This run uses the IHP SG13G2 PDK with a modified .lib file. The gates' delay, capacitance and power values were changed, so the results differ from those of the original IHP SG13G2. The other PDK files (.lef, .gds, wire RC) are unchanged.

## config.mk

```make
export PLATFORM = ihp-sg13g2
export DESIGN_NAME = io_uart_drain
export DESIGN_NICKNAME = d
export VERILOG_FILES = /design/src/rtl/io_uart_drain.sv
export SDC_FILE = /design/constraint.sdc
export NUM_CORES = 1
export LEC_CHECK = 0
export BUFFER_PORTS_ARGS = -buffer_cell sg13g2_buf_2
export CAP_MARGIN = 20
export CORE_AREA = 35 35 137 140
export DETAILED_ROUTE_END_ITERATION = 7
export DIE_AREA = 0 0 172 175
export GPL_ROUTABILITY_DRIVEN = 0
export HOLD_SLACK_MARGIN = 0.06
export LIB_FILES = /design/modified/sg13g2_stdcell_typ_1p20V_25C.lib
export PLACE_DENSITY = 0.83
export SETUP_SLACK_MARGIN = 0.15
export SYNTH_ARGS = -nofsm -noshare
export SYNTH_HDL_FRONTEND = slang
export SYNTH_SLANG_ARGS = --single-unit
```

## constraint.sdc

```tcl
create_clock -name clk -period 2.2 [get_ports clk]
set_input_delay 0.33 -clock clk [delete_from_list [all_inputs] [get_ports clk]]
set_output_delay 0.33 -clock clk [all_outputs]
set_load 0.005 [all_outputs]
```

## src/rtl/io_uart_drain.sv

```systemverilog
`default_nettype none
// ============================================================================
// Module      : io_uart_drain
// Description : Drains the core's IO output byte buffer through the
//               io_buffer_size_avai / io_output_en / io_output_data handshake
//               and serialises each byte onto an 8N1 (or 8N2) UART TX line.
//               One byte is popped per frame. The head byte is captured in the
//               same cycle as the pop strobe.
// Optional    : `define IO_UART_PARITY_EN adds an even-parity bit between the
//               data bits and the stop bit(s).
// Revision    : 1.0 - initial release
// ----------------------------------------------------------------------------
// Parameters
//   CLKS_PER_BIT        clock cycles per UART bit, 2..65535
//   STOP_BITS           number of stop bits, 1 or 2
// Ports
//   clk                 in   system clock, rising edge
//   reset               in   asynchronous reset, active low
//   tx_enable           in   permit popping new bytes (sampled in IDLE only)
//   io_buffer_size_avai in   bytes currently held in the core's IO buffer
//   io_output_data      in   head byte of the core's IO buffer
//   io_output_en        out  one-cycle pop strobe to the core
//   uart_tx             out  serial line, idle high
//   busy                out  high in any state other than IDLE
//   drained             out  IDLE and buffer empty (combinational)
//   bytes_sent          out  completed frame count, wraps
// ============================================================================
module io_uart_drain #(
  parameter int CLKS_PER_BIT = 868,
  parameter int STOP_BITS    = 1
) (
  input  logic        clk,
  input  logic        reset,
  input  logic        tx_enable,
  input  logic [31:0] io_buffer_size_avai,
  input  logic [7:0]  io_output_data,
  output logic        io_output_en,
  output logic        uart_tx,
  output logic        busy,
  output logic        drained,
  output logic [31:0] bytes_sent
);

  localparam int               BAUD_W    = $clog2(CLKS_PER_BIT);
  localparam logic [BAUD_W-1:0] BAUD_LAST = BAUD_W'(CLKS_PER_BIT - 1);
  localparam logic [BAUD_W-1:0] BAUD_ONE  = BAUD_W'(1);
  localparam logic [2:0]       STOP_LAST = 3'(STOP_BITS - 1);

  typedef enum logic [2:0] {
    IDLE   = 3'd0,
    POP    = 3'd1,
    START  = 3'd2,
    DATA   = 3'd3,
    PARITY = 3'd4,
    STOP   = 3'd5
  } state_t;

  state_t            state;
  logic [BAUD_W-1:0] baud_cnt;
  logic [2:0]        bit_cnt;   // data bit index in DATA, stop bit index in STOP
  logic [7:0]        shift_reg;
`ifdef IO_UART_PARITY_EN
  logic              parity_bit;
`endif

  logic baud_end;
  logic start_ok;

  assign baud_end = (baud_cnt == BAUD_LAST);
  assign start_ok = tx_enable && (io_buffer_size_avai != 32'd0);

  // The buffer count is only meaningful while idle; mid-frame it is ignored.
  assign drained  = (state == IDLE) && (io_buffer_size_avai == 32'd0);

  // uart_tx is registered: every transition loads the level the next state
  // drives, so the line changes on the same edge as the state.
  always_ff @(posedge clk or negedge reset) begin
    if (!reset) begin
      state        <= IDLE;
      uart_tx      <= 1'b1;
      io_output_en <= 1'b0;
      busy         <= 1'b0;
      bytes_sent   <= 32'd0;
      baud_cnt     <= '0;
      bit_cnt      <= 3'd0;
      shift_reg    <= 8'd0;
`ifdef IO_UART_PARITY_EN
      parity_bit   <= 1'b0;
`endif
    end else begin
      case (state)
        IDLE: begin
          uart_tx      <= 1'b1;
          io_output_en <= 1'b0;
          if (start_ok) begin
            state        <= POP;
            io_output_en <= 1'b1;
            busy         <= 1'b1;
          end
        end

        // Single cycle: strobe is high, head byte is captured at its end and
        // the core drops the byte on the same edge.
        POP: begin
          io_output_en <= 1'b0;
          shift_reg    <= io_output_data;
`ifdef IO_UART_PARITY_EN
          parity_bit   <= ^io_output_data;
`endif
          state        <= START;
          uart_tx      <= 1'b0;
          baud_cnt     <= '0;
          bit_cnt      <= 3'd0;
        end

        START: begin
          if (baud_end) begin
            baud_cnt  <= '0;
            bit_cnt   <= 3'd0;
            state     <= DATA;
            uart_tx   <= shift_reg[0];
            shift_reg <= {1'b0, shift_reg[7:1]};
          end else begin
            baud_cnt <= baud_cnt + BAUD_ONE;
          end
        end

        DATA: begin
          if (baud_end) begin
            baud_cnt <= '0;
            if (bit_cnt == 3'd7) begin
              bit_cnt <= 3'd0;
`ifdef IO_UART_PARITY_EN
              state   <= PARITY;
              uart_tx <= parity_bit;
`else
              state   <= STOP;
              uart_tx <= 1'b1;
`endif
            end else begin
              bit_cnt   <= bit_cnt + 3'd1;
              uart_tx   <= shift_reg[0];
              shift_reg <= {1'b0, shift_reg[7:1]};
            end
          end else begin
            baud_cnt <= baud_cnt + BAUD_ONE;
          end
        end

`ifdef IO_UART_PARITY_EN
        PARITY: begin
          if (baud_end) begin
            baud_cnt <= '0;
            bit_cnt  <= 3'd0;
            state    <= STOP;
            uart_tx  <= 1'b1;
          end else begin
            baud_cnt <= baud_cnt + BAUD_ONE;
          end
        end
`endif

        // bit_cnt counts stop bits so STOP_BITS=2 simply repeats the period.
        STOP: begin
          uart_tx <= 1'b1;
          if (baud_end) begin
            baud_cnt <= '0;
            if (bit_cnt == STOP_LAST) begin
              bit_cnt    <= 3'd0;
              state      <= IDLE;
              busy       <= 1'b0;
              bytes_sent <= bytes_sent + 32'd1;
            end else begin
              bit_cnt <= bit_cnt + 3'd1;
            end
          end else begin
            baud_cnt <= baud_cnt + BAUD_ONE;
          end
        end

        default: begin
          state        <= IDLE;
          uart_tx      <= 1'b1;
          io_output_en <= 1'b0;
          busy         <= 1'b0;
          baud_cnt     <= '0;
          bit_cnt      <= 3'd0;
        end
      endcase
    end
  end

endmodule
`default_nettype wire

```

## ihp-sg13g2_excerpts/config.mk

```make
# Excerpt of ihp-sg13g2/config.mk
# The design's config.mk overrides what is set with ?=.
export DONT_USE_CELLS += \
sg13g2_lgcp_1 \
sg13g2_sighold \
sg13g2_slgcp_1 \
sg13g2_dfrbp_2
export IO_PLACER_V ?= Metal2
export IO_PLACER_H ?= Metal3
export CORE_MARGIN ?= 17.5
export PLACE_DENSITY ?= 0.65
export MIN_ROUTING_LAYER    ?= Metal2
export MAX_ROUTING_LAYER    ?= Metal5
```

## ihp-sg13g2_excerpts/tech.lef

```lef
# Excerpt of ihp-sg13g2/lef/sg13g2_tech.lef
LAYER Metal2
  TYPE ROUTING ;
  DIRECTION VERTICAL ;
  PITCH 0.48 ;
  WIDTH 0.20 ;
END Metal2
LAYER Metal3
  TYPE ROUTING ;
  DIRECTION HORIZONTAL ;
  PITCH 0.42 ;
  WIDTH 0.20 ;
END Metal3
LAYER Metal4
  TYPE ROUTING ;
  DIRECTION VERTICAL ;
  PITCH 0.48 ;
  WIDTH 0.20 ;
END Metal4
LAYER Metal5
  TYPE ROUTING ;
  DIRECTION HORIZONTAL ;
  PITCH 0.42 ;
  WIDTH 0.20 ;
END Metal5
# Excerpt of ihp-sg13g2/lef/sg13g2_stdcell.lef
SITE CoreSite
  CLASS CORE ;
  SIZE 0.48 BY 3.78 ;
END CoreSite
```

## ihp-sg13g2_excerpts/setRC.tcl

```tcl
# Excerpt of ihp-sg13g2/setRC.tcl
# kohm/um and pF/um, for estimates until the routed wires are extracted.
set_layer_rc -layer Metal2 -resistance 2.53519E-03 -capacitance 1.69121E-04
set_layer_rc -layer Metal3 -resistance 1.54329E-03 -capacitance 1.82832E-04
set_layer_rc -layer Metal4 -resistance 6.31424E-04 -capacitance 1.66454E-04
set_layer_rc -layer Metal5 -resistance 6.84051E-04 -capacitance 8.57431E-05
set_wire_rc -signal -resistance 2.07259E-03 -capacitance 1.73072E-04
set_wire_rc -clock -resistance 2.48603E-03 -capacitance 1.44812E-04
```

## ihp-sg13g2_excerpts/modified/cells.lib

```liberty
/* modified .lib (not the original values) */
/* Excerpt of the modified library that the flow read. Cells: for some kinds of gate, the type with
   the most instances after synthesis of the first run. Some cells of the worst setup path after
   synthesis of the first run are included. Some of that path's arcs have their delay table, with
   only the index points near the path's slews and loads. Of an arc's conditions, only those that
   set its delay on the path are kept. The other tables are samples, cut to their first index
   points. Everything else is left out. */
/* /design/modified/sg13g2_stdcell_typ_1p20V_25C.lib (modified) */
library (sg13g2_stdcell_typ_1p20V_25C) {
  delay_model : table_lookup;
  capacitive_load_unit (1,pf);
  leakage_power_unit : "1pW";
  time_unit : "1ns";
  voltage_unit : "1V";
  nom_voltage : 1.2;
  power_lut_template (POWER_7x7ds1) {
    variable_1 : input_transition_time;
    variable_2 : total_output_net_capacitance;
  }
  lu_table_template (TIMING_DELAY_7x7ds1) {
    variable_1 : input_net_transition;
    variable_2 : total_output_net_capacitance;
  }
  power_lut_template (passive_POWER_7x1ds1) {
    variable_1 : input_transition_time;
  }
  cell (sg13g2_a21oi_1) {
    area : 9.072;
    cell_leakage_power : 59.528;
    pin (Y) {
      direction : "output";
      function : "!((A1*A2)+B1)";
      max_capacitance : 0.3;
      timing () {
        related_pin : "A1";
        timing_sense : negative_unate;
        timing_type : combinational;
        cell_rise (TIMING_DELAY_7x7ds1) {
          index_1 ("0.0186, 0.0966, 0.174");
          index_2 ("0.001, 0.0234");
          values ( \
            "0.0464411, 0.176916", \
            "0.0719213, 0.20905", \
            "0.0858692, 0.236067" \
          );
        }
      }
    }
    pin (A1) {
      direction : "input";
      capacitance : 0.00304406;
    }
    pin (A2) {
      direction : "input";
      capacitance : 0.00307998;
    }
    pin (B1) {
      direction : "input";
      capacitance : 0.00290707;
    }
  }
  cell (sg13g2_and2_1) {
    area : 9.072;
    cell_leakage_power : 81.1899;
    pin (X) {
      direction : "output";
      function : "(A*B)";
      max_capacitance : 0.3;
      timing () {
        related_pin : "A";
        timing_sense : positive_unate;
        timing_type : combinational;
        cell_rise (TIMING_DELAY_7x7ds1) {
          index_1 ("0.0186, 0.0966");
          index_2 ("0.001, 0.0234, 0.039");
          values ( \
            "0.0643086, 0.13103, 0.173421", \
            "0.0955326, 0.163198, 0.205516" \
          );
        }
      }
    }
    pin (A) {
      direction : "input";
      capacitance : 0.00223745;
    }
    pin (B) {
      direction : "input";
      capacitance : 0.00223179;
    }
  }
  cell (sg13g2_buf_8) {
    area : 23.5872;
    cell_leakage_power : 574.933;
    pin (X) {
      direction : "output";
      function : "A";
      max_capacitance : 2.4;
      timing () {
        related_pin : "A";
        timing_sense : positive_unate;
        timing_type : combinational;
        cell_fall (TIMING_DELAY_7x7ds1) {
          index_1 ("0.0186, 0.0966, 0.174");
          index_2 ("0.001, 0.1872");
          values ( \
            "0.113473, 0.231451", \
            "0.180356, 0.300512", \
            "0.224887, 0.348937" \
          );
        }
      }
    }
    pin (A) {
      direction : "input";
      capacitance : 0.0087371;
    }
  }
  cell (sg13g2_dfrbpq_1) {
    area : 48.9888;
    cell_leakage_power : 403.308;
    pin (Q) {
      direction : "output";
      function : "IQ";
      max_capacitance : 0.3;
      timing () {
        related_pin : "CLK";
        timing_sense : non_unate;
        timing_type : rising_edge;
        cell_fall (TIMING_DELAY_7x7ds1) {
          index_1 ("0.0186, 0.0966");
          index_2 ("0.001, 0.0234, 0.039");
          values ( \
            "0.217542, 0.294856, 0.343661", \
            "0.270571, 0.348063, 0.39706" \
          );
        }
      }
    }
    pin (CLK) {
      direction : "input";
      capacitance : 0.00268659;
      internal_power () {
        rise_power (passive_POWER_7x1ds1) {
          index_1 ("0.0186, 0.0966");
          values ( \
            "0.00872697, 0.0084218" \
          );
        }
      }
    }
    pin (D) {
      direction : "input";
      capacitance : 0.00137703;
    }
    pin (RESET_B) {
      direction : "input";
      capacitance : 0.00493406;
    }
    ff (IQ,IQN) {
      clear : "RESET_B'";
      clocked_on : "CLK";
      next_state : "D";
    }
  }
  cell (sg13g2_inv_1) {
    area : 5.4432;
    cell_leakage_power : 28.3514;
    pin (Y) {
      direction : "output";
      function : "!(A)";
      max_capacitance : 0.3;
      timing () {
        related_pin : "A";
        timing_sense : negative_unate;
        timing_type : combinational;
        cell_rise (TIMING_DELAY_7x7ds1) {
          index_1 ("0.0186, 0.0966, 0.174");
          index_2 ("0.001, 0.0234");
          values ( \
            "0.0248833, 0.102725", \
            "0.0481984, 0.154129", \
            "0.0598458, 0.194846" \
          );
        }
      }
    }
    pin (A) {
      direction : "input";
      capacitance : 0.00220794;
    }
  }
  cell (sg13g2_mux2_1) {
    area : 18.144;
    cell_leakage_power : 137.95;
    pin (X) {
      direction : "output";
      function : "(!S*A0)+(S*A1)";
      max_capacitance : 0.3;
      timing () {
        related_pin : "A0";
        timing_sense : positive_unate;
        timing_type : combinational;
        cell_rise (TIMING_DELAY_7x7ds1) {
          index_1 ("0.0186, 0.0966");
          index_2 ("0.001, 0.0234");
          values ( \
            "0.122865, 0.232691", \
            "0.178094, 0.288438" \
          );
        }
      }
      internal_power () {
        related_pin : "S";
        rise_power (POWER_7x7ds1) {
          index_1 ("0.0186, 0.0966, 0.174");
          index_2 ("0.001, 0.0234, 0.039");
          values ( \
            "0.0084414, 0.00879535, 0.00882093", \
            "0.00835645, 0.00869246, 0.00874677", \
            "0.00832743, 0.0085976, 0.00865489" \
          );
        }
      }
    }
    pin (A0) {
      direction : "input";
      capacitance : 0.00236347;
    }
    pin (A1) {
      direction : "input";
      capacitance : 0.00245192;
    }
    pin (S) {
      direction : "input";
      capacitance : 0.00429276;
    }
  }
  cell (sg13g2_nand3_1) {
    area : 9.072;
    cell_leakage_power : 57.542;
    pin (Y) {
      direction : "output";
      function : "!(A*B*C)";
      max_capacitance : 0.3;
    }
    pin (A) {
      direction : "input";
      capacitance : 0.00230382;
    }
    pin (B) {
      direction : "input";
      capacitance : 0.00240759;
    }
    pin (C) {
      direction : "input";
      capacitance : 0.00238334;
    }
  }
  cell (sg13g2_nand4_1) {
    area : 10.8864;
    pin (Y) {
      direction : "output";
      function : "!(A*B*C*D)";
      max_capacitance : 0.3;
      timing () {
        related_pin : "D";
        timing_sense : negative_unate;
        timing_type : combinational;
        cell_fall (TIMING_DELAY_7x7ds1) {
          index_1 ("0.0186, 0.0966");
          index_2 ("0.001, 0.0234, 0.039");
          values ( \
            "0.129412, 0.406988, 0.598165", \
            "0.169719, 0.452377, 0.644116" \
          );
        }
      }
    }
    pin (A) {
      direction : "input";
      capacitance : 0.00229682;
    }
    pin (B) {
      direction : "input";
      capacitance : 0.00240827;
    }
    pin (C) {
      direction : "input";
      capacitance : 0.00242326;
    }
    pin (D) {
      direction : "input";
      capacitance : 0.00239947;
    }
  }
  cell (sg13g2_nor4_1) {
    area : 10.8864;
    cell_leakage_power : 98.7642;
    pin (Y) {
      direction : "output";
      function : "!(A+B+C+D)";
      max_capacitance : 0.3;
    }
    pin (A) {
      direction : "input";
      capacitance : 0.00268807;
    }
    pin (B) {
      direction : "input";
      capacitance : 0.0027027;
    }
    pin (C) {
      direction : "input";
      capacitance : 0.0026751;
    }
    pin (D) {
      direction : "input";
      capacitance : 0.00254933;
    }
  }
  cell (sg13g2_nor4_2) {
    area : 21.7728;
    pin (Y) {
      direction : "output";
      function : "!(A+B+C+D)";
      max_capacitance : 0.6;
      timing () {
        related_pin : "D";
        timing_sense : negative_unate;
        timing_type : combinational;
        cell_rise (TIMING_DELAY_7x7ds1) {
          index_1 ("0.0186, 0.0966, 0.174");
          index_2 ("0.001, 0.0468");
          values ( \
            "0.0778324, 0.424893", \
            "0.108171, 0.456914", \
            "0.130513, 0.491045" \
          );
        }
      }
    }
    pin (A) {
      direction : "input";
      capacitance : 0.00518299;
    }
    pin (B) {
      direction : "input";
      capacitance : 0.00514544;
    }
    pin (C) {
      direction : "input";
      capacitance : 0.00510485;
    }
    pin (D) {
      direction : "input";
      capacitance : 0.00498057;
    }
  }
  cell (sg13g2_o21ai_1) {
    area : 9.072;
    cell_leakage_power : 103.845;
    pin (Y) {
      direction : "output";
      function : "!((A1+A2)*B1)";
      max_capacitance : 0.3;
      timing () {
        related_pin : "A1";
        timing_sense : negative_unate;
        timing_type : combinational;
        cell_rise (TIMING_DELAY_7x7ds1) {
          index_1 ("0.0186, 0.0966, 0.174");
          index_2 ("0.001, 0.0234");
          values ( \
            "0.0855571, 0.286243", \
            "0.122046, 0.327721", \
            "0.145772, 0.363219" \
          );
        }
      }
    }
    pin (A1) {
      direction : "input";
      capacitance : 0.00364127;
    }
    pin (A2) {
      direction : "input";
      capacitance : 0.00360785;
    }
    pin (B1) {
      direction : "input";
      capacitance : 0.0034664;
    }
  }
  cell (sg13g2_or2_1) {
    area : 9.072;
    cell_leakage_power : 103.406;
    pin (X) {
      direction : "output";
      function : "(A+B)";
      max_capacitance : 0.3;
      timing () {
        related_pin : "A";
        timing_sense : positive_unate;
        timing_type : combinational;
        cell_fall (TIMING_DELAY_7x7ds1) {
          index_1 ("0.0186, 0.0966");
          index_2 ("0.001, 0.0234, 0.039");
          values ( \
            "0.0992193, 0.168392, 0.206942", \
            "0.130634, 0.200687, 0.239271" \
          );
        }
      }
    }
    pin (A) {
      direction : "input";
      capacitance : 0.001975;
    }
    pin (B) {
      direction : "input";
      capacitance : 0.0018377;
    }
  }
  cell (sg13g2_xnor2_1) {
    area : 14.5152;
    cell_leakage_power : 91.5405;
    pin (Y) {
      direction : "output";
      function : "!(A^B)";
      max_capacitance : 0.3;
      timing () {
        related_pin : "B";
        timing_sense : positive_unate;
        timing_type : combinational;
        when : "A";
        cell_fall (TIMING_DELAY_7x7ds1) {
          index_1 ("0.0966, 0.174, 0.3294");
          index_2 ("0.001, 0.0234, 0.039");
          values ( \
            "0.103958, 0.197621, 0.261463", \
            "0.124748, 0.219568, 0.283388", \
            "0.154555, 0.252014, 0.315671" \
          );
        }
      }
      internal_power () {
        related_pin : "B";
        rise_power (POWER_7x7ds1) {
          index_1 ("0.0186, 0.0966, 0.174");
          index_2 ("0.001, 0.0234");
          values ( \
            "0.00692055, 0.00689179", \
            "0.0066272, 0.00676435", \
            "0.00663205, 0.00677648" \
          );
        }
      }
    }
    pin (A) {
      direction : "input";
      capacitance : 0.00590288;
    }
    pin (B) {
      direction : "input";
      capacitance : 0.00534273;
    }
  }
}
```

The following results are with the modified .lib, not the original.
Use of the excerpt's cells after synthesis of the first run
{"lib_cell": "dfrbpq_1", "n": 59, "total_area_um2": 2890.3}
{"lib_cell": "xnor2_1", "n": 30, "total_area_um2": 435.5}
{"lib_cell": "nand3_1", "n": 25, "total_area_um2": 226.8}
{"lib_cell": "nand4_1", "n": 17, "total_area_um2": 185.1}
{"lib_cell": "mux2_1", "n": 16, "total_area_um2": 290.3}
{"lib_cell": "nor4_1", "n": 14, "total_area_um2": 152.4}
{"lib_cell": "a21oi_1", "n": 11, "total_area_um2": 99.8}
{"lib_cell": "and2_1", "n": 11, "total_area_um2": 99.8}
{"lib_cell": "o21ai_1", "n": 11, "total_area_um2": 99.8}
{"lib_cell": "inv_1", "n": 11, "total_area_um2": 59.9}
{"lib_cell": "buf_8", "n": 5, "total_area_um2": 117.9}
{"lib_cell": "or2_1", "n": 5, "total_area_um2": 45.4}
{"lib_cell": "nor4_2", "n": 1, "total_area_um2": 21.8}
{"lib_cell": "other types (13)", "n": 80, "total_area_um2": 765.7}
{"lib_cell": "all cells", "n": 296, "total_area_um2": 5490.4}

Worst setup path after synthesis of the first run, arc by arc
No wires, ideal clock.
{"block": "synth_launch", "path_type": "register to register", "launch_clk_at_ns": 0.0000}
{"lib_cell": "dfrbpq_1", "pins": "CLK->Q", "edge_in_out": "rise->fall", "in_slew_ns": 0.0000, "output_load_pF": 0.0086, "cell_delay_ns": 0.2311, "out_arrival_ns": 0.2311}
{"lib_cell": "buf_8", "pins": "A->X", "edge_in_out": "fall->fall", "in_slew_ns": 0.0511, "output_load_pF": 0.0281, "cell_delay_ns": 0.1586, "out_arrival_ns": 0.3897}
{"lib_cell": "nand3b_1", "pins": "A_N->Y", "edge_in_out": "fall->fall", "in_slew_ns": 0.0488, "output_load_pF": 0.0036, "cell_delay_ns": 0.1630, "out_arrival_ns": 0.5527}
{"lib_cell": "buf_4", "pins": "A->X", "edge_in_out": "fall->fall", "in_slew_ns": 0.0941, "output_load_pF": 0.0181, "cell_delay_ns": 0.1992, "out_arrival_ns": 0.7519}
{"lib_cell": "or2_1", "pins": "A->X", "edge_in_out": "fall->fall", "in_slew_ns": 0.0562, "output_load_pF": 0.0101, "cell_delay_ns": 0.1426, "out_arrival_ns": 0.8945}
{"lib_cell": "nor4_2", "pins": "D->Y", "edge_in_out": "fall->rise", "in_slew_ns": 0.0538, "output_load_pF": 0.0228, "cell_delay_ns": 0.2568, "out_arrival_ns": 1.1513}
{"lib_cell": "buf_8", "pins": "A->X", "edge_in_out": "rise->rise", "in_slew_ns": 0.3276, "output_load_pF": 0.0249, "cell_delay_ns": 0.2948, "out_arrival_ns": 1.4460}
{"lib_cell": "nand4_1", "pins": "D->Y", "edge_in_out": "rise->fall", "in_slew_ns": 0.0722, "output_load_pF": 0.0053, "cell_delay_ns": 0.2113, "out_arrival_ns": 1.6573}
{"lib_cell": "xnor2_1", "pins": "B->Y", "edge_in_out": "fall->fall", "in_slew_ns": 0.1943, "output_load_pF": 0.0014, "cell_delay_ns": 0.1303, "out_arrival_ns": 1.7876}
{"block": "synth_capture", "t_arrival_ns": 1.7876, "required_ns": 2.0236, "setup_slack_ns": 0.2360}

The following results are with the modified .lib, not the original.
==> results.sh, run 1 <==
export IMPL_p_total_uw=1952
export IMPL_post_synth_top_area_fraction=0.5264
export IMPL_fin_crit_sh=0.9341
export IMPL_clock_skew_ps=14.82
export IMPL_status="finished with violations"
export IMPL_avgSynthCellArea_um2=18.55
export IMPL_synth_common_cells="dfrbpq_1 (59), xnor2_1 (30), nand3_1 (25)"
export IMPL_cts_sinks=59
export IMPL_start_kind="flip-flop"
export IMPL_vdd_drop_max_uv=2123
export IMPL_fp_row_count=27
export IMPL_synth_area_leaders="dfrbpq_1 (53%), xnor2_1 (7.9%), mux2_1 (5.3%)"
export IMPL_synth_yosys_seq_area_share=0.5264
export IMPL_cts_tree="built"
export IMPL_antenna_found_initial=0
export IMPL_cp_data_arrival_time_ps=2550
export IMPL_post_dp_hpwl_mm=9.367
export IMPL_holdPathStages=3
export IMPL_via_count=2654
export IMPL_ys_ff_latch=59
export IMPL_cts_buffer_depth=2
export IMPL_cts_buffers=17
export IMPL_swShare=0.1727
export IMPL_combPwrFrac=0.025
export IMPL_firstDrtPassIters=4
export IMPL_multi_input_area_mm2=0.002429
export IMPL_drt_total_wl_mm=12.51
export IMPL_drive_above_1_share=0.2989
export IMPL_fmax_ghz=0.4866
export IMPL_total_leakage_power_uw=0.2418
export IMPL_largest_reg_flops=32
export IMPL_nWellTaps=0
export IMPL_crit_fanout=8
export IMPL_failed_checks="max-fanout violations"
export IMPL_ys_warn_count=1
export IMPL_ys_flop_type="dfrbpq_1"
export IMPL_yosys_area_top_type="dfrbpq_1"
export IMPL_h_tree_depth=4
export IMPL_area_growth_pct=26.77
export IMPL_drc=0
export IMPL_switchingPower_uw=337.1
export IMPL_insertion_delay_ps=670
export IMPL_setup_viol_count_final=0
export IMPL_cp_data_required_time_ps=2690
export IMPL_drtIter0Drc=148
export IMPL_r2r_cells=6
export IMPL_core_area_mm2=0.01039
export IMPL_worstSetupEndpointType="flip-flop"
export IMPL_grt_first_pass_wirelength_mm=18.21
export IMPL_pwr_density_cell_mw_per_mm2=280.5
export IMPL_diodes=0
export IMPL_drt_antenna_violating_nets=0
export IMPL_clkPwrFrac=0.398
export IMPL_syn_num_nets=339
export IMPL_portBuffers=78
export IMPL_io_pin_count=79
export IMPL_fin_setup_tns_ps=0
export IMPL_start_util=0.5287
export IMPL_cts_root_buf="buf_4"
export IMPL_die_y_um=175
export IMPL_grt_pass1_vias=2587
export IMPL_yosysMostFrequentCell="dfrbpq_1"
export IMPL_grt_max_degree=17
export IMPL_postSynthCellCount=296
export IMPL_drv_fanout=1
export IMPL_grtUsageTotal=0.05537
export IMPL_fillers=466
export IMPL_wl_per_cell_um=28.76
export IMPL_viasPerCell=6.101
export IMPL_fin_crit_ps=2055
export IMPL_slew_headroom=0.7992
export IMPL_yosysUniqueCellTypes=26
export IMPL_pwr_share_seq=0.578
export IMPL_internal_power_uw=1615
export IMPL_maxCapViolCount=0
export IMPL_worst_slew_pin_slew_ps=503.6
export IMPL_rsz0062_at_grt="true"
export IMPL_crit_type="reg2reg"
export IMPL_grt_overflow_total=0
export IMPL_seq_area_mm2=0.002921
export IMPL_syn_area_mm2=0.005490
export IMPL_slew_viol_final=0
export IMPL_cts_reportedPaths_clkPinSlew_ps=70
export IMPL_die_w_um=172
export IMPL_nets=475
export IMPL_hold_class="in2reg"
export IMPL_dieArea_mm2=0.03010
export IMPL_finalHoldViolations=0
metrics by stage:
stage | utilization | instances | hold slack [ps] | worst slack (ps) | instance area (um^2)
5_1_grt | 0.6702 | 435 | 103.1 | 25.70 | 6960
3_3_place_gp | 0.5978 | 387 | 366.3 | 196.4 | 6209
4_1_cts | 0.6476 | 415 | 114.1 | 163.5 | 6726
3_5_place_dp | 0.5978 | 387 | 380.0 | 55.34 | 6209
6_report | 0.6702 | 435 | 129.4 | 145.0 | 6960
2_1_floorplan | - | 296 | 361.6 | 236.1 | 5490
cell families after synthesis:
family,count (synthesis),share of synthesized area
multiplexers,16,0.05288
AND/OR/NAND/NOR,136,0.2336
flip-flops,59,0.5264
AO/OA/AOI/OAI,25,0.04362
buffers and inverters,21,0.04032
XOR/XNOR,39,0.1031
placed cells by master (no fill, tap or decap), types with 8 or more instances in the layout:
master / count
a21oi_1: 11
and2_1: 11
buf_1: 42
buf_2: 86
buf_8: 17
dfrbpq_1: 42
dfrbpq_2: 17
inv_1: 11
mux2_1: 16
nand2_1: 19
nand3_1: 25
nand4_1: 17
nor2_1: 12
nor3_1: 8
nor4_1: 13
o21ai_1: 11
xnor2_1: 30
xor2_1: 9
worst max-delay path: stages (launching register included):
cell	delay, ps
dfrbpq_2	330
nor3_2	140
nand3_1	240
nor4_2	330
buf_2	360
nand4_1	330
xnor2_1	160
final cells by class:
cell class,instances,share of cell area
Sequential cell,59,0.4197
Multi-Input combinational cell,216,0.3491
Clock buffer,22,0.06283
Timing Repair Buffer,127,0.1598
Inverter,11,0.008603
power by group through the flow:
stage	sequential, uW	clock (uW)	combinational, uW
2_1_floorplan	1150	0	7.69
3_3_place_gp	1150	0	43.0
3_5_place_dp	1150	0	44.6
4_1_cts	1130	778	47.8
5_1_grt	1130	835	52.4
6_report	1130	777	47.9
final timing paths:
kind                                            start                    endpoint  slack [ps]
max                            bit_cnt[2]$_DFFE_PN0P_  bytes_sent[26]$_DFFE_PN0P_         150
min                                 io_output_data[3]    shift_reg[3]$_DFFE_PN0P_         130
max reg2reg                    bit_cnt[2]$_DFFE_PN0P_  bytes_sent[26]$_DFFE_PN0P_         150
min reg2reg                bytes_sent[31]$_DFFE_PN0P_  bytes_sent[31]$_DFFE_PN0P_         400
max in group asynchronous                       reset    shift_reg[6]$_DFFE_PN0P_         670
min in group asynchronous                       reset  bytes_sent[24]$_DFFE_PN0P_         740
routing by layer:
| metal | vias up | GRT usage | routed length [um] |
|---|---|---|---|
| Metal5 | - | 0 | 3 |
| Metal4 | 2 | 0 | 364 |
| Metal3 | 74 | 0.09560 | 5998 |
| Metal2 | 1205 | 0.1286 | 6144 |
| Metal1 | 1373 | - | - |
timing repair:
item | 4_1_cts | 5_1_grt
hold endpoints to repair | 5 | 0
setup buffers | 3 | 20
cloned | 0 | 0
pin swaps | 1 | 10
setup endpoints to repair | 14 | 17
resized for setup | 2 | 25
hold buffers | 3 | 0
No activity file was read; power rests on OpenSTA's default activity.
==> run 2, diff against run 1 <==
--- a/config.mk
+++ b/config.mk
@@ -7,13 +7,13 @@
 export LEC_CHECK = 0
 export BUFFER_PORTS_ARGS = -buffer_cell sg13g2_buf_2
 export CAP_MARGIN = 20
-export CORE_AREA = 35 35 137 140
+export CORE_AREA = 35 35 134 137
 export DETAILED_ROUTE_END_ITERATION = 7
-export DIE_AREA = 0 0 172 175
+export DIE_AREA = 0 0 169 172
 export GPL_ROUTABILITY_DRIVEN = 0
 export HOLD_SLACK_MARGIN = 0.06
 export LIB_FILES = /design/modified/sg13g2_stdcell_typ_1p20V_25C.lib
-export PLACE_DENSITY = 0.83
+export PLACE_DENSITY = 0.87
 export SETUP_SLACK_MARGIN = 0.15
 export SYNTH_ARGS = -nofsm -noshare
 export SYNTH_HDL_FRONTEND = slang
==> constraint.sdc (replaced) <==
create_clock -name clk -period 2.5 [get_ports clk]
set_input_delay 0.375 -clock clk [delete_from_list [all_inputs] [get_ports clk]]
set_output_delay 0.375 -clock clk [all_outputs]
set_load 0.005 [all_outputs]
The following results are with the modified .lib, not the original.
==> results.sh, run 2 (synthesis gave the netlist of run 1 again) <==
export IMPL_seq_area_mm2=0.002890
export IMPL_dp_cells=389
export IMPL_hold_class="in2reg"
export IMPL_setup_viol_count_final=0
export IMPL_drv_fanout=1
export IMPL_via_count=2507
export IMPL_start_util=0.5650
export IMPL_area_growth_pct=21.55
export IMPL_cp_data_arrival_time_ps=1810
export IMPL_slew_headroom=0.7772
export IMPL_total_leakage_power_uw=0.2150
export IMPL_maxCapViolCount=0
export IMPL_fmax_ghz=0.4570
export IMPL_core_area_mm2=0.009718
export IMPL_cts_tree="built"
export IMPL_wl_per_cell_um=28.24
export IMPL_drive_above_1_share=0.2476
export IMPL_grt_max_degree=17
export IMPL_crit_fanout=6
export IMPL_drtIter0Drc=97
export IMPL_h_tree_depth=4
export IMPL_nWellTaps=0
export IMPL_whs_ps=88.48
export IMPL_grt_first_pass_wirelength_mm=17.85
export IMPL_multi_input_area_mm2=0.002379
export IMPL_worst_slew_pin_slew_ps=558.7
export IMPL_portBuffers=78
export IMPL_cts_buffer_depth=2
export IMPL_final_util=0.6867
export IMPL_postCtsSetupRepairBufs=0
export IMPL_cts_sinks=59
export IMPL_final_common_cell="buf_2"
export IMPL_cts_reportedPaths_clkPinSlew_ps=70
export IMPL_io_pin_count=79
export IMPL_slew_viol_final=0
export IMPL_firstDrtPassIters=4
export IMPL_cts_buffers=17
export IMPL_drc=0
export IMPL_cp_cell_sequence="nor3_1 > buf_1 > and2_1 > buf_2"
export IMPL_cp_data_required_time_ps=2120
export IMPL_setup_slack_ps=311.7
export IMPL_rsz0062_at_grt="false"
export IMPL_cts_resized=0
export IMPL_dieArea_mm2=0.02907
export IMPL_post_dp_hpwl_mm=9.387
export IMPL_diodes=0
export IMPL_die_y_um=172
export IMPL_grtUsageTotal=0.05545
export IMPL_failed_checks="max-fanout violations"
export IMPL_antenna_found_initial=0
export IMPL_fp_row_count=26
export IMPL_final_cell_mix="buf_2 (84), dfrbpq_1 (59), xnor2_1 (30)"
export IMPL_drt_antenna_violating_nets=0
export IMPL_start_kind="flip-flop"
export IMPL_grt_overflow_total=0
export IMPL_slowest_delay_ps=330
export IMPL_crit_type="reg2out"
export IMPL_nets=452
export IMPL_die_w_um=169
export IMPL_grt_pass1_vias=2587
export IMPL_clock_skew_ps=6.149
export IMPL_pwr_density_cell_mw_per_mm2=255.7
export IMPL_fin_crit_ps=2188
export IMPL_fin_setup_tns_ps=0
export IMPL_worstSetupEndpointType="output pin"
export IMPL_fillers=428
export IMPL_fin_crit_sh=0.8753
export IMPL_vdd_drop_max_uv=2927
export IMPL_slowest_stage="buf_1"
export IMPL_finalHoldViolations=0
export IMPL_drt_total_wl_mm=11.64
export IMPL_crit_buf_inv=2
export IMPL_crit_family="buffers and inverters"
export IMPL_status="finished with violations"
export IMPL_insertion_delay_ps=660
export IMPL_largest_reg_flops=32
export IMPL_viasPerCell=6.085
export IMPL_dp_slack_ps=456.2
export IMPL_cts_root_buf="buf_4"
export IMPL_layoutNonFillerInstCount=412
run 2: changes by cell type in the layout (fill, tap and decap cells not counted), sizes merged:
cell / previous run / this run
buf: 146 / 125
dlygate4sd3: 3 / 1
run 2: path summary, 6_finish.rpt:
path / startpoint / end / slack [ps] / cells after the start
worst min-delay path: tx_enable / io_output_en$_DFFE_PN0N_ / 90 / 3
worst min register to register: bytes_sent[31]$_DFFE_PN0P_ / bytes_sent[31]$_DFFE_PN0P_ / 400 / 1
worst max-delay path: state[0]$_DFFE_PN0P_ / drained / 310 / 4
max in group asynchronous: reset / baud_cnt[1]$_DFFE_PN0N_ / 1610 / 3
min in group asynchronous: reset / bytes_sent[23]$_DFFE_PN0P_ / 390 / 2
worst max register to register: baud_cnt[9]$_DFFE_PN0N_ / bytes_sent[23]$_DFFE_PN0P_ / 390 / 6
run 2: final cells by class:
cell class,instances,share of cell area
timing repair buffer,104,0.1359
clock buffer,22,0.06552
inverter,11,0.008972
multi-input combinational,216,0.3564
sequential,59,0.4331
run 2: repair_timing:
action,CTS,global route
hold endpoints to repair,1,0
endpoints found under the setup margin,0,0
hold buffers,1,0
run 2: metrics by stage:
| stage | area (um^2) | power [uW] |
|---|---|---|
| 4_1_cts | 6673 | 1721 |
| 3_5_place_dp | 6220 | 1051 |
| 5_1_grt | 6673 | 1764 |
| 6_report | 6673 | 1706 |
| 3_3_place_gp | 6220 | 1050 |
| 2_1_floorplan | 5490 | 1019 |
run 2: routing by layer:
metal | vias to the layer above | wire length (um) | share of wire | track usage
Metal1 | 1324 | - | - | -
Metal5 | - | 0 | 0 | 0
Metal2 | 1122 | 5791 | 0.50 | 0.1315
Metal4 | 0 | 241 | 0.021 | 0
Metal3 | 61 | 5604 | 0.48 | 0.09433
run 2: where the power goes:
group | switching, uW | internal (uW) | total [uW]
Combinational | 19.8 | 20.7 | 40.6
Clock | 265 | 409 | 674
Sequential | 1.86 | 989 | 991
run 2: tightest hold or removal path, delay by kind of cell:
family / cells / cell delay (ps)
AOI/OAI and AO/OA: 1 / 90
buffers and inverters: 1 / 100
and+or+nand+nor: 1 / 130
==> run 3, diff against run 2 <==
--- a/config.mk
+++ b/config.mk
@@ -7,14 +7,18 @@
 export LEC_CHECK = 0
 export BUFFER_PORTS_ARGS = -buffer_cell sg13g2_buf_2
 export CAP_MARGIN = 20
-export CORE_AREA = 35 35 134 137
+export CELL_PAD_IN_SITES_DETAIL_PLACEMENT = 0
+export CELL_PAD_IN_SITES_GLOBAL_PLACEMENT = 1
+export CORE_AREA = 35 35 145 148
 export DETAILED_ROUTE_END_ITERATION = 7
-export DIE_AREA = 0 0 169 172
+export DIE_AREA = 0 0 180 183
 export GPL_ROUTABILITY_DRIVEN = 0
 export HOLD_SLACK_MARGIN = 0.06
 export LIB_FILES = /design/modified/sg13g2_stdcell_typ_1p20V_25C.lib
+export MAX_ROUTING_LAYER = Metal4
 export PLACE_DENSITY = 0.87
 export SETUP_SLACK_MARGIN = 0.15
+export SKIP_LAST_GASP = 1
 export SYNTH_ARGS = -nofsm -noshare
 export SYNTH_HDL_FRONTEND = slang
 export SYNTH_SLANG_ARGS = --single-unit
The following results are with the modified .lib, not the original.
==> results.sh, run 3 (synthesis gave the netlist of run 1 again) <==
export IMPL_cp_data_arrival_time_ps=1830
export IMPL_drc=0
export IMPL_firstDrtPassIters=4
export IMPL_cts_buffer_depth=2
export IMPL_total_leakage_power_uw=0.3439
export IMPL_timing_rr_start="bit_cnt[0]$_DFFE_PN0P_"
export IMPL_cp_data_required_time_ps=2120
export IMPL_grt_pass1_vias=2587
export IMPL_r2r_slack_ps=400
export IMPL_core_area_mm2=0.01205
export IMPL_drt_total_wl_mm=11.76
export IMPL_io_pin_count=79
export IMPL_drtIter0Drc=87
export IMPL_multi_input_area_mm2=0.002386
export IMPL_worstSetupEndpointType="output pin"
export IMPL_grt_max_degree=17
export IMPL_h_tree_depth=4
export IMPL_seq_area_mm2=0.002890
export IMPL_via_count=2549
export IMPL_holdPathStages=3
export IMPL_post_dp_hpwl_mm=9.491
export IMPL_internal_power_uw=1421
export IMPL_clkPwrFrac=0.396
export IMPL_fin_crit_sh=0.8837
export IMPL_insertion_delay_ps=660
export IMPL_rsz0062_at_grt="true"
export IMPL_die_y_um=183
export IMPL_final_cell_mix="buf_2 (87), dfrbpq_1 (59), xnor2_1 (30)"
export IMPL_antenna_found_initial=0
export IMPL_viasPerCell=6.084
export IMPL_swShare=0.1693
export IMPL_finalHoldViolations=0
export IMPL_cts_reportedPaths_clkPinSlew_ps=70
export IMPL_vdd_drop_max_uv=7642
export IMPL_pwr_density_cell_mw_per_mm2=253.1
export IMPL_final_common_cell="buf_2"
export IMPL_fillers=652
export IMPL_cts_sinks=59
export IMPL_combPwrFrac=0.025
export IMPL_slew_headroom=0.7426
export IMPL_cts_buffers=17
export IMPL_maxCapViolCount=0
export IMPL_worst_slew_pin_slew_ps=645.5
export IMPL_grt_first_pass_wirelength_mm=17.79
export IMPL_cts_root_buf="buf_4"
export IMPL_final_util=0.5612
export IMPL_drt_antenna_violating_nets=0
export IMPL_area_growth_pct=23.17
export IMPL_rr_endpoint="bytes_sent[7]$_DFFE_PN0P_"
export IMPL_diodes=0
export IMPL_status="finished with violations"
export IMPL_nWellTaps=0
export IMPL_grt_overflow_total=0
export IMPL_largest_reg_flops=32
export IMPL_slew_viol_final=0
export IMPL_hold_class="in2reg"
export IMPL_drive_above_1_share=0.2554
export IMPL_die_w_um=180
export IMPL_fin_crit_ps=2209
export IMPL_dieArea_mm2=0.03294
export IMPL_hold_end="shift_reg[5]$_DFFE_PN0P_"
export IMPL_cts_tree="built"
export IMPL_pwr_share_seq=0.579
export IMPL_crit_type="reg2out"
export IMPL_clock_skew_ps=7.814
export IMPL_fp_row_count=29
export IMPL_crit_fanout=6
export IMPL_setup_viol_count_final=0
export IMPL_start_kind="flip-flop"
export IMPL_portBuffers=78
export IMPL_cp_startpoint="state[2]$_DFFE_PN0P_"
export IMPL_drv_fanout=1
export IMPL_fin_setup_tns_ps=0
export IMPL_failed_checks="max-fanout violations"
export IMPL_start_util=0.4557
export IMPL_nets=459
export IMPL_fmax_ghz=0.4527
export IMPL_worstHoldStart="io_output_data[5]"
export IMPL_switchingPower_uw=289.7
export IMPL_wl_per_cell_um=28.08
export IMPL_grtUsageTotal=0.06662
export IMPL_r2r_cells=6
[run 3: cell count changes in the layout (fill, tap and decap cells not counted), sizes merged]
cell         change
dlygate4sd3      +1
buf              +6
[run 3: worst max-delay path, cell delays in order (launching register included)]
cell and delay (ps):
dfrbpq_1 310, buf_1 240, nor3_2 150, buf_2 230, and2_1 100, buf_2 150
[run 3: stage by stage]
step	cell area (um^2)	instances	worst slack, ps	hold WS [ps]	power [uW]
CTS	6715	414	151.5	151.8	1723
detailed placement	6243	390	267.9	378.1	1053
global route	6762	419	121.6	134.3	1771
floorplan	5490	296	536.1	361.6	1019
finish	6762	419	290.8	170.2	1711
global placement	6243	390	432.7	368.9	1051
[run 3: power groups by stage]
| stage | clock network (uW) | registers, uW | logic (uW) |
|---|---|---|---|
| 2_1_floorplan | 0 | 1010 | 6.77 |
| 4_1_cts | 689 | 991 | 43.3 |
| 5_1_grt | 734 | 990 | 46.7 |
| 3_5_place_dp | 0 | 1010 | 41.4 |
| 3_3_place_gp | 0 | 1010 | 39.8 |
| 6_report | 678 | 991 | 42.8 |
[run 3: how the worst max path moves through the flow]
stage,slack [ps],end,depth (start not counted)
CTS,150,drained,5
global route,120,bytes_sent[7]$_DFFE_PN0P_,6
floorplan,540,bytes_sent[26]$_DFFE_PN0P_,8
detailed placement,270,bytes_sent[31]$_DFFE_PN0P_,6
finish,290,drained,5
global placement,430,bytes_sent[27]$_DFFE_PN0P_,6
[run 3: cell type report]
| class | count | area share |
|---|---|---|
| repair buffers | 111 | 0.1462 |
| inverters | 11 | 0.008854 |
| multi-input cells | 216 | 0.3528 |
| clock buffers | 22 | 0.06466 |
| flip-flops and latches | 59 | 0.4274 |
[run 3: per-layer routing]
layer | wire length [um] | track usage | vias up | part of all wire
Metal5 | 0 | - | - | 0
Metal4 | 291 | 0 | 0 | 0.025
Metal3 | 5851 | 0.08640 | 67 | 0.50
Metal2 | 5622 | 0.1077 | 1146 | 0.48
Metal1 | - | - | 1336 | -
[run 3: repair_timing]
item,in CTS,in global routing
hold buffers,2,0
endpoints found under the hold margin,2,0
endpoints found under the setup margin,1,13
pin swaps,0,1
setup buffers,0,5
resized for setup,1,3
